**config.mk**
```make
export PLATFORM = ihp-sg13g2
export DESIGN_NAME = pingpong_bank_ctrl
export DESIGN_NICKNAME = d
export VERILOG_FILES = /design/src/rtl/pingpong_bank_ctrl.sv
export SDC_FILE = /design/constraint.sdc
export NUM_CORES = 1
export LEC_CHECK = 0
export BUFFER_PORTS_ARGS = -buffer_cell sg13g2_buf_4
export CORE_MARGIN = 20
export CORE_UTILIZATION = 41
export CTS_CLUSTER_SIZE = 8
export DETAILED_ROUTE_END_ITERATION = 8
export PLACE_DENSITY = 0.81
export REMOVE_ABC_BUFFERS = 1
export SKIP_LAST_GASP = 1
export SLEW_MARGIN = 10
export SYNTH_ARGS = -nofsm -noshare
export SYNTH_HDL_FRONTEND = slang
export SYNTH_SLANG_ARGS = --single-unit
```
**constraint.sdc**
```tcl
create_clock -name clk -period 1.1 [get_ports clk]
set_input_delay 0.055 -clock clk [delete_from_list [all_inputs] [get_ports clk]]
set_output_delay 0.055 -clock clk [all_outputs]
set_load 0.05 [all_outputs]
```
**src/rtl/pingpong_bank_ctrl.sv**
```systemverilog
// pingpong_bank_ctrl: schedules two single-port BRAM banks between one
// write engine and one read engine using start/busy job handshakes.
// Tracks per-bank fill state, launches jobs as soon as a bank qualifies,
// and steers each bank's address, data and write enable from bank ownership.
// Optional feature: define PINGPONG_STALL_CNT_EN to enable the writer stall
// counter on wr_stall_cnt; without it the port is tied to zero.
module pingpong_bank_ctrl #(
    parameter int unsigned ADDR_W = 6,
    parameter int unsigned DATA_W = 8
) (
    input  logic              clk,
    input  logic              rst_n,
    input  logic              en,
    input  logic              flush,
    // write engine
    output logic              wr_start,
    input  logic              wr_busy,
    input  logic              wr_we,
    input  logic [ADDR_W-1:0] wr_addr,
    input  logic [DATA_W-1:0] wr_data,
    // read engine
    output logic              rd_start,
    input  logic              rd_busy,
    input  logic [ADDR_W-1:0] rd_addr,
    output logic [DATA_W-1:0] rd_data,
    // bank 0
    output logic              bank0_we,
    output logic [ADDR_W-1:0] bank0_addr,
    output logic [DATA_W-1:0] bank0_din,
    input  logic [DATA_W-1:0] bank0_dout,
    // bank 1
    output logic              bank1_we,
    output logic [ADDR_W-1:0] bank1_addr,
    output logic [DATA_W-1:0] bank1_din,
    input  logic [DATA_W-1:0] bank1_dout,
    // status
    output logic              wr_bank,
    output logic              rd_bank,
    output logic [1:0]        full_cnt,
    output logic [15:0]       wr_stall_cnt
);

    localparam int unsigned CNT_W   = 2;
    localparam int unsigned STALL_W = 16;

    typedef enum logic [1:0] {
        ST_FREE    = 2'd0,
        ST_WRITING = 2'd1,
        ST_FULL    = 2'd2,
        ST_READING = 2'd3
    } bank_st_e;

    typedef enum logic [1:0] {
        W_IDLE  = 2'd0,
        W_START = 2'd1,
        W_RUN   = 2'd2
    } wr_st_e;

    typedef enum logic [1:0] {
        R_IDLE  = 2'd0,
        R_START = 2'd1,
        R_RUN   = 2'd2
    } rd_st_e;

    bank_st_e [1:0]   status_q, status_d;
    wr_st_e           w_state_q, w_state_d;
    rd_st_e           r_state_q, r_state_d;
    logic             wr_bank_q, wr_bank_d;
    logic             rd_bank_q, rd_bank_d;
    logic             wr_start_q, wr_start_d;
    logic             rd_start_q, rd_start_d;
    logic             flush_pend_q, flush_pend_d;
    logic [CNT_W-1:0] full_cnt_q, full_cnt_d;
    logic             flush_req;
    logic             flush_exec;

    // A flush request is held until both engines are idle, then executes.
    assign flush_req  = flush | flush_pend_q;
    assign flush_exec = flush_req && (w_state_q == W_IDLE) && (r_state_q == R_IDLE);

    // Next-state logic for both job FSMs, bank status and pointers.
    always_comb begin
        status_d     = status_q;
        w_state_d    = w_state_q;
        r_state_d    = r_state_q;
        wr_bank_d    = wr_bank_q;
        rd_bank_d    = rd_bank_q;
        wr_start_d   = 1'b0;
        rd_start_d   = 1'b0;
        flush_pend_d = flush_req;

        if (flush_exec) begin
            // Both engines idle: only FREE or FULL banks exist here.
            flush_pend_d = 1'b0;
            if (status_q[0] == ST_FULL) status_d[0] = ST_FREE;
            if (status_q[1] == ST_FULL) status_d[1] = ST_FREE;
            wr_bank_d = 1'b0;
            rd_bank_d = 1'b0;
        end else begin
            // Writer and reader always touch banks in different states,
            // so their status updates never collide on the same entry.
            unique case (w_state_q)
                W_IDLE: begin
                    if (en && (status_q[wr_bank_q] == ST_FREE)) begin
                        status_d[wr_bank_q] = ST_WRITING;
                        w_state_d           = W_START;
                        wr_start_d          = 1'b1;
                    end
                end
                W_START: begin
                    w_state_d = W_RUN;
                end
                W_RUN: begin
                    if (!wr_busy) begin
                        status_d[wr_bank_q] = ST_FULL;
                        wr_bank_d           = ~wr_bank_q;
                        w_state_d           = W_IDLE;
                    end
                end
                default: begin
                    w_state_d = W_IDLE;
                end
            endcase

            unique case (r_state_q)
                R_IDLE: begin
                    if (en && (status_q[rd_bank_q] == ST_FULL)) begin
                        status_d[rd_bank_q] = ST_READING;
                        r_state_d           = R_START;
                        rd_start_d          = 1'b1;
                    end
                end
                R_START: begin
                    r_state_d = R_RUN;
                end
                R_RUN: begin
                    if (!rd_busy) begin
                        status_d[rd_bank_q] = ST_FREE;
                        rd_bank_d           = ~rd_bank_q;
                        r_state_d           = R_IDLE;
                    end
                end
                default: begin
                    r_state_d = R_IDLE;
                end
            endcase
        end

        full_cnt_d = CNT_W'(status_d[0] == ST_FULL) + CNT_W'(status_d[1] == ST_FULL);
    end

    // State, pointer and registered-output update.
    always_ff @(posedge clk or negedge rst_n) begin
        if (!rst_n) begin
            status_q     <= {ST_FREE, ST_FREE};
            w_state_q    <= W_IDLE;
            r_state_q    <= R_IDLE;
            wr_bank_q    <= 1'b0;
            rd_bank_q    <= 1'b0;
            wr_start_q   <= 1'b0;
            rd_start_q   <= 1'b0;
            flush_pend_q <= 1'b0;
            full_cnt_q   <= '0;
        end else begin
            status_q     <= status_d;
            w_state_q    <= w_state_d;
            r_state_q    <= r_state_d;
            wr_bank_q    <= wr_bank_d;
            rd_bank_q    <= rd_bank_d;
            wr_start_q   <= wr_start_d;
            rd_start_q   <= rd_start_d;
            flush_pend_q <= flush_pend_d;
            full_cnt_q   <= full_cnt_d;
        end
    end

    assign wr_start = wr_start_q;
    assign rd_start = rd_start_q;
    assign wr_bank  = wr_bank_q;
    assign rd_bank  = rd_bank_q;
    assign full_cnt = full_cnt_q;

    // Bank steering: only the bank owned by the writer accepts writes.
    assign bank0_we   = wr_we & (status_q[0] == ST_WRITING);
    assign bank1_we   = wr_we & (status_q[1] == ST_WRITING);
    assign bank0_addr = (status_q[0] == ST_WRITING) ? wr_addr : rd_addr;
    assign bank1_addr = (status_q[1] == ST_WRITING) ? wr_addr : rd_addr;
    assign bank0_din  = wr_data;
    assign bank1_din  = wr_data;

    // Read data follows rd_bank, which holds until the read job is done.
    assign rd_data = rd_bank_q ? bank1_dout : bank0_dout;

`ifdef PINGPONG_STALL_CNT_EN
    logic [STALL_W-1:0] stall_q;
    logic               stall_cond;

    assign stall_cond = (w_state_q == W_IDLE) && en && (status_q[wr_bank_q] != ST_FREE);

    // Saturating count of cycles the writer wanted a bank but none was free.
    always_ff @(posedge clk or negedge rst_n) begin
        if (!rst_n) begin
            stall_q <= '0;
        end else if (flush_exec) begin
            stall_q <= '0;
        end else if (stall_cond && (stall_q != {STALL_W{1'b1}})) begin
            stall_q <= stall_q + STALL_W'(1);
        end
    end

    assign wr_stall_cnt = stall_q;
`else
    assign wr_stall_cnt = STALL_W'(0);
`endif

`ifndef SYNTHESIS
    // Ownership sanity: at most one bank is ever written.
    a_single_writer: assert property (@(posedge clk) disable iff (!rst_n)
        !((status_q[0] == ST_WRITING) && (status_q[1] == ST_WRITING)));
    a_single_we: assert property (@(posedge clk) disable iff (!rst_n)
        !(bank0_we && bank1_we));
`endif

endmodule

```
Word level (Yosys, flattened, before mapping)
Cells that the tools add are included.
- add/sub/neg operators: 1
- multipliers: 0
- div/mod/pow operators: 0
- $lt $le $gt $ge: 4
- equal/unequal tests: 17
- shifts and indexed selects: 0
- mux-type cells: 40
- bitwise gates (word level): 15
- reduce and logical (&&, ||, !) cells: 15
- operators with widths (kind ; count):
    two-way mux 2 bit ; 12
    two-way mux 4 bit ; 6
    one-hot mux 4 bit (2 select lines) ; 2
    equality test 2 bit, second input constant ; 7
    two-way mux 1 bit ; 13
    two-way mux 6 bit ; 2
    one-hot mux 2 bit (3 select lines) ; 2
    equality test 2 x 1 -> 1 bit, second input constant ; 4
    two-way mux 8 bit ; 1
    inequality test 2 x 1 -> 1 bit, second input constant ; 4
    logical AND 1 bit ; 6
    logical NOT 2 bit ; 3
    AND reduction 3 bit ; 2
    AND 2 bit ; 2
    AND 4 bit ; 1
    demux 2 bit (select 1 bit) ; 2
    < comparator 1 x 2 -> 1 bit, second input constant ; 2
    inequality test 2 bit, second input constant ; 2
    inverter 2 bit ; 2
    inverter 4 bit ; 1
    OR 2 bit ; 2
    OR 4 bit ; 1
    AND reduction 2 bit ; 2
    nonzero test 2 bit ; 2
    5 further kinds ; 9
- register bits: 15
- latch bits: 0
- bits in writable memories: 0
- memory bits (read-only): 0
- input port bits: 43
- logic and storage cells: 102
- memories kept: 0

Logic depth before layout (Yosys ltp)
Gate-level depths: netlist of run 1.
- depth in word-level cells: 15
- mapped depth: 7
- depth with buffers taken out: 6

Worst setup path before layout of run 1
Ideal clock, no wire load.
- path type: register -> register
- from: register rd_bank_q, in the netlist rd_bank
- to: register full_cnt_q[0], in the netlist full_cnt[0]
- setup time: 125 ps
- data arrival time: 1045 ps
- required time: 975 ps
- setup slack: -70 ps
- stages on the path, launching flop included: 8
- buffers on the path: 1
- period minus slack after synthesis: 1170 ps
- cells stage by stage: dfrbpq_1 > buf_8 > inv_1 > nor3_2 > o21ai_1 > a22oi_1 > nand2_1 > xor2_1
- longest elaborated chain between the ends: 11
- elaborated cells on any way between the ends: 19
- ends and longest elaborated chain (what ; line ; RTL):
    from (decl) ; 69 ; logic rd_bank_q, rd_bank_d;
    from (signal assigned) ; 169 ; rd_bank_q <= rd_bank_d;
    < comparator 1 x 2 -> 1 bit (implied by the code) or greater-or-equal comparator 1 bit (tied branches) ; 128, 138 ;
    logical AND 1 bit (implied by the code) ; 128, 138 ;
    two-way mux 2 bit (implied by the code) ; 128, 138 ;
    demux 2 bit (select 1 bit) ; 128, 138 ;
    inverter 4 bit (no line) ; n/a ;
    AND 4 bit (no line) ; n/a ;
    two-way mux 4 bit ; 137 ; if (!rd_busy) begin
    one-hot mux 4 bit (2 select lines) (*) ; 125 ; unique case (r_state_q)
    two-way mux 4 bit (*) ; 92 ; if (flush_exec) begin
    equality test 2 bit ; 149 ; full_cnt_d = CNT_W'(status_d[0] == ST_FULL) + CNT_W'(status_d[1] == ST_FULL);
    adder 1 x 1 -> 2 bit (*) ; 149 ;
    net full_cnt_d[0] ; 73 ; logic [CNT_W-1:0] full_cnt_q, full_cnt_d;
    to (signal assigned) ; 173 ; full_cnt_q <= full_cnt_d;
    to (decl) ; 73 ;
The timed path passes the listed nets; every way through them passes the cells marked *. The select of a mux whose other input is x is not followed.
A chain may end at the register's enable or synchronous reset.

==> results by group, run 1 <==
Die
  • Tapcells: 0
  • Initial Utilization: 45.08%
  • FP Rows: 17
  • IO Pins: 103
  • Die span in x: 110.4 µm
  • Die Ht: 110.4 µm
  • Die Area: 12180 µm²
  • CORE AREA: 4503 µm²

Placed design
  • Post-place setup slack: -0.04364 ns
  • Routability congestion estimate from global placement: 0.6144
  • I/O Buffers: 62
  • Post-DP HPWL: 5.076 mm
  • DP Cell Count: 190

Route
  • Post-route DRC: 0
  • Via-to-Cell Ratio: 5.696
  • Final wirelength: 6.007 mm
  • Final ANT Viol Nets: 0
  • Initial DRC count: 84
  • WL/cell: 29.02 µm
  • Iteration count of the initial detailed-routing pass: 4
  • Routed via count: 1179

Layout
  • Fin nets: 251
  • Area Growth Syn to Fin: 48.08%
  • # diodes: 0
  • Fillcell total: 225
  • Non-Filler Instances: 207
  • Ratio of cells with drive above 1 in the final layout: 38.65%

Logic synthesis
  • Register area share after synthesis: 36.20%
  • Top cells by area, synth: dfrbpq_1 36%, mux2_1 18%, buf_1 12%
  • Cell taking the most area after synthesis: dfrbpq_1
  • Unique cell type count in the Yosys netlist: 28
  • #FFs+latches synth: 15
  • Post-synthesis xor/xnor area fraction: 0.7150%
  • Cell Area, Synth: 2030 µm²
  • Syn Inst Count: 141
  • Post-synthesis mux area share: 18.86%
  • Yosys top cell area share: 36.20%
  • Area fraction in and, or, nand and nor cells after synthesis: 19.66%
  • Yosys warning count: 1
  • Compound-cell area share of the yosys netlist: 8.662%
  • Avg Cell Area, Syn: 14.40 µm²
  • Largest family of logic cells by synthesized area: simple AND/OR/NAND/NOR gates

Setup path
  • Setup crit end: full_cnt[0]
  • R2R setup slack: 0.01 ns
  • CP Capture Type: register
  • Worst setup path startpoint: w_state_q[1]
  • CP required: 1.16 ns
  • Worst Setup Start Kind: register
  • Reg2reg end: full_cnt[0]
  • Launch point of the worst reg-to-reg path: w_state_q[1]
  • Worst reg-to-reg path cell count: 8
  • CP Max Fanout: 4
  • Worst endpoint data arrival time: 1.14 ns
  • WS Path Type: reg2reg

Clock network
  • CTS Buf Count: 5
  • Worst-skew pair later-pin latency: 0.18 ns
  • CTS root buffer: buf_4
  • Num Clock Sinks: 15
  • CTS H-Tree Depth: 2
  • Clock slew at reported path FFs: 0.04 ns
  • Clk buf depth: 2
  • CTS tree: built

Run
  • MaxCap Viol Count: 0

Pwr
  • Maximum VDD drop: 9776 µV
  • Power Density: 862.5 nW/µm²
  • Leakage: 117.4 nW

Outcome
  • Status: completed

Global routing
  • Overflow after GRT: 0
  • Initial antenna violation count: 0
  • Pin count of the biggest net entering global routing: 9
  • Number of global-route vias before repair: 1132
  • Global-route wire length before repair: 8.971 mm
  • Overall routing resource usage: 6.958%

STA
  • Slew margin rel.: 89.34%
  • Final Hold Fails: 0
  • Final worst slack: 0.01237 ns
  • RSZ-0062 raised after global routing: true
  • Setup TNS: 0 ns
  • Setup violations, final: 0
  • Max Fclk: 0.9194 GHz
  • Layout Skew: 0.002828 ns
  • Final Max Slew Viols: 0
  • Tcrit/Tclk final: 98.88%
  • Max-fanout violation count: 0
  • Hold WS: 0.07513 ns
  • Tmin final: 1.088 ns
  • Worst-Margin Slew: 0.2674 ns

Worst hold path
  • Hold path depth: 3
  • Min-Delay Path Class: in2reg
==> worst max-delay path, cell delays in order (launching register included) <==
cell	delay, ns
dfrbpq_2	0.20
nor2_2	0.10
buf_1	0.09
buf_1	0.07
nand3_1	0.07
a21o_1	0.12
a22oi_1	0.09
nand2b_1	0.11
xor2_1	0.10
==> cell type report <==
type                       instances  area [µm²]  share of cell area [%]
clock buffer                       5       72.58                   2.414
timing repair buffer              80        1032                   34.34
sequential                        15       738.5                   24.56
tie                               16       116.1                   3.862
clock inverter                     1       5.443                  0.1811
multi-input combinational         82       997.9                   33.19
inverter                           8       43.55                   1.448
==> where the power goes <==
group	switching, mW	total (mW)	internal (mW)
clock	0.124	0.293	0.169
combinational	0.802	1.38	0.579
sequential	0.0580	0.919	0.861
==> state kept, by name, indices dropped and copies added, names as in the netlist <==
name	count
flush_pend_q	1
full_cnt	2
r_state_q	2
rd_bank	1
rd_start	1
status_q	4
w_state_q	2
wr_bank	1
wr_start	1
==> stage by stage <==
step / power [mW] / area, µm² / util, %
2_1_floorplan: 1.764 / 1867 / -
3_3_place_gp: 2.198 / 2818 / 62.57
3_5_place_dp: 2.234 / 2818 / 62.57
4_1_cts: 2.564 / 2943 / 65.35
5_1_grt: 2.716 / 3006 / 66.76
6_report: 2.593 / 3006 / 66.76
==> cells in the mapped netlist <==
cell type,n
mux2_1,20
buf_2,1
nand3_1,2
a21oi_1,3
xor2_1,1
nor2_1,13
tielo,1
buf_1,33
nand3b_1,4
nand4_1,2
nor3_1,3
or3_1,1
a21o_1,1
buf_8,1
nor2b_1,3
inv_1,8
nand2b_1,4
or2_1,1
nor2_2,1
o21ai_1,7
dfrbpq_1,15
nand2_1,6
nor3_2,1
and2_1,1
a221oi_1,2
a22oi_1,4
nor4_2,1
mux2_2,1
==> cells by family (layout without fill, tap and decap cells) <==
group           Yosys count  count (layout)
simple gates             43              43
compound gates           17              17
xor+xnor                  1               1
flops                    15              15
mux                      21              21
buf+inv                  43              94
other cells               1              16
==> timing repair <==
action / 4_1_cts / 5_1_grt
resized for setup: 1 / 8
pin swaps: 2 / 7
hold buffers: 0 / 0
setup buffers: 6 / 5
setup endpoints to repair: 2 / 8
==> worst min-delay path by stage <==
stage	startpoint	to	slack, ns
3_3_place_gp	wr_data[0]	bank1_din[0]	0.11
5_1_grt	en	rd_start	0.07
4_1_cts	en	wr_start	0.06
6_report	en	r_state_q[0]	0.08
3_5_place_dp	wr_data[0]	bank1_din[0]	0.11
2_1_floorplan	wr_data[0]	bank0_din[0]	0.11
==> layer usage <==
metal	track usage (%)	routed length, µm	vias up
Metal4	0	367	0
Metal2	18.74	3017	540
Metal3	10.21	2622	58
Metal5	0	0	-
Metal1	-	-	581
==> layout by cell type, fill, tap and decap left out, drive strengths merged <==
cell	n
and2	1
nand2	6
or2	1
mux2	21
a21oi	3
nor2	14
o21ai	7
nand2b	4
a21o	1
nor4	1
or3	1
a22oi	4
nor3	4
nand4	2
xor2	1
tielo	16
dfrbpq	15
inv	9
nand3	2
nand3b	4
buf	85
nor2b	3
a221oi	2
Note: power is estimated with default switching activity, not from simulation.
==> run 2: changes to the inputs <==
- BUFFER_PORTS_ARGS: -buffer_cell sg13g2_buf_4 -> -buffer_cell sg13g2_buf_2
- CORE_ASPECT_RATIO: not set -> 0.9
- SETUP_SLACK_MARGIN: not set -> 0.15
==> run 2 against run 1 <==
Net effect:
- core utilization is 1.0 points higher
- clock skew hardly changed
- sequential cell count unchanged
- via count grew 3.1%
- critical path type unchanged
- largest cell class unchanged
==> results by group, run 2 (synthesized netlist as in run 1, its figures left out) <==
Outcome
  • Status: completed

Run
  • MaxCap Viol Count: 0

Layout
  • Commonest cells after routing, fill and taps aside: 41 x buf_2, 21 x buf_1, 20 x mux2_1
  • Ratio of cells with drive above 1 in the final layout: 41.59%
  • # diodes: 0
  • Area Growth Syn to Fin: 49.24%
  • Fillcell total: 219
  • Post-route cell area: 3030 µm²
  • Storage cell area: 747.5 µm²
  • Commonest non-fill, non-tap cell in the layout: buf_2
  • Area occupied by multi-input gates: 999.7 µm²
  • Fin nets: 258
  • Non-Filler Instances: 214
  • Max reg flops: 4
  • Most flops, register: status_q

Die
  • Initial Utilization: 45.41%
  • CORE AREA: 4471 µm²
  • Die Ht: 106.8 µm
  • Tapcells: 0
  • IO Pins: 103
  • Die span in x: 114.2 µm
  • FP Rows: 16
  • Die Area: 12190 µm²

Route
  • DRT Metal2 WL: 3.416 mm
  • Iteration count of the initial detailed-routing pass: 4
  • Post-route DRC: 0
  • Initial DRC count: 127
  • WL/cell: 29.68 µm
  • Metal4 wire length: 160 µm
  • Final wirelength: 6.351 mm
  • Via-to-Cell Ratio: 5.682
  • Routed via count: 1216
  • WL Metal3: 2.774 mm
  • Final ANT Viol Nets: 0
  • Uppermost layer routed: Metal4

Clock network
  • Clk buf depth: 2
  • CTS root buffer: buf_4
  • Hold buffers post-CTS: 0
  • CTS Buf Count: 5
  • CTS tree: built
  • CTS H-Tree Depth: 2
  • Num Clock Sinks: 15
  • Worst-skew pair later-pin latency: 0.18 ns
  • Clock slew at reported path FFs: 0.04 ns

Global routing
  • Overflow after GRT: 0
  • Global-route wire length before repair: 8.978 mm
  • Number of global-route vias before repair: 1265
  • Initial antenna violation count: 0
  • Overall routing resource usage: 6.970%
  • Pin count of the biggest net entering global routing: 9

STA
  • Tcrit/Tclk final: 98.89%
  • Slew margin rel.: 91.01%
  • Worst-Margin Slew: 0.2253 ns
  • RSZ-0062 raised after global routing: true
  • Setup violations, final: 0
  • Final Max Slew Viols: 0
  • Layout Skew: 0.002555 ns
  • Max-fanout violation count: 0
  • Final Hold Fails: 0
  • Max Fclk: 0.9193 GHz
  • Tmin final: 1.088 ns

Placed design
  • DP Cell Count: 192
  • I/O Buffers: 62
  • Post-DP HPWL: 4.759 mm
  • Routability congestion estimate from global placement: 0.5335
  • Dpl cell area: 2495 µm²

Worst hold path
  • Hold path depth: 3
  • Min-Delay Path Class: in2reg

Setup path
  • CP Capture Type: register
  • CP Max Fanout: 5
  • Slowest CP cell: dfrbpq_2
  • Worst reg-to-reg path cell count: 7
  • Worst Setup Start Kind: register
  • Worst endpoint data arrival time: 1.15 ns
  • Worst path max stage delay: 0.20 ns
  • Crit-path cells: nor2_2 > nand3b_1 > buf_1 > o21ai_1 > a22oi_1 > nand2b_2 > xor2_1
  • CP required: 1.16 ns
  • WS Path Type: reg2reg

Pwr
  • Leakage: 117.7 nW
  • Maximum VDD drop: 4665 µV
  • Power Density: 915.2 nW/µm²
run 2: worst max-delay path, delay by kind of cell, from the launching register on:
kind | cells | cell delay, ns
DFF | 1 | 0.20
buffers and inverters | 1 | 0.11
xor gates and xnor gates | 1 | 0.10
AOI/OAI and AO/OA | 2 | 0.27
and+or+nand+nor | 3 | 0.30
run 2: metrics by stage:
stage	util (%)	setup WS, ns	hold slack (ns)	total power, mW	setup TNS (ns)
4_1_cts	64.94	0.08460	0.08211	2.664	0
3_5_place_dp	55.80	0.03605	0.1113	2.090	0
2_1_floorplan	-	-0.1233	0.1100	1.764	-0.1964
5_1_grt	67.78	-0.04304	0.09463	2.884	-0.07484
6_report	67.78	0.01222	0.09414	2.773	0
3_3_place_gp	55.80	0.06562	0.1113	2.064	0
run 2: path summary, 6_finish.rpt:
kind,to,slack [ns],startpoint
worst max-delay path,full_cnt[0],0.01,w_state_q[0]
worst min-delay path,rd_start,0.09,en
worst max register to register,full_cnt[0],0.01,w_state_q[0]
worst min register to register,r_state_q[1],0.36,r_state_q[1]
max in group asynchronous,full_cnt[1],0.68,rst_n
min in group asynchronous,w_state_q[0],0.12,rst_n
run 2: repair_timing:
action                                  CTS  global route
setup buffers                            14             2
gates resized for setup                  39            15
hold endpoints to repair                  0             0
endpoints found under the setup margin   24            25
pin swaps                                 8             5
run 2: metal layers:
metal   vias up  GRT usage [%]
Metal5        -              0
Metal4        0              0
Metal2      587          17.57
Metal3       38          11.10
Metal1      591              -
run 2: layout make-up:
class                           count  area share (%)
Clock inverter                      1          0.1796
Inverter                            8           1.437
Timing Repair Buffer               87           34.49
Tie cell                           16           3.832
Clock buffer                        5           2.395
Multi-Input combinational cell     82           32.99
Sequential cell                    15           24.67
run 2: report_power, final:
part	switching (mW)	internal, mW
sequential	0.0614	0.866
combinational	0.838	0.710
clock	0.129	0.169
total	1.03	1.74
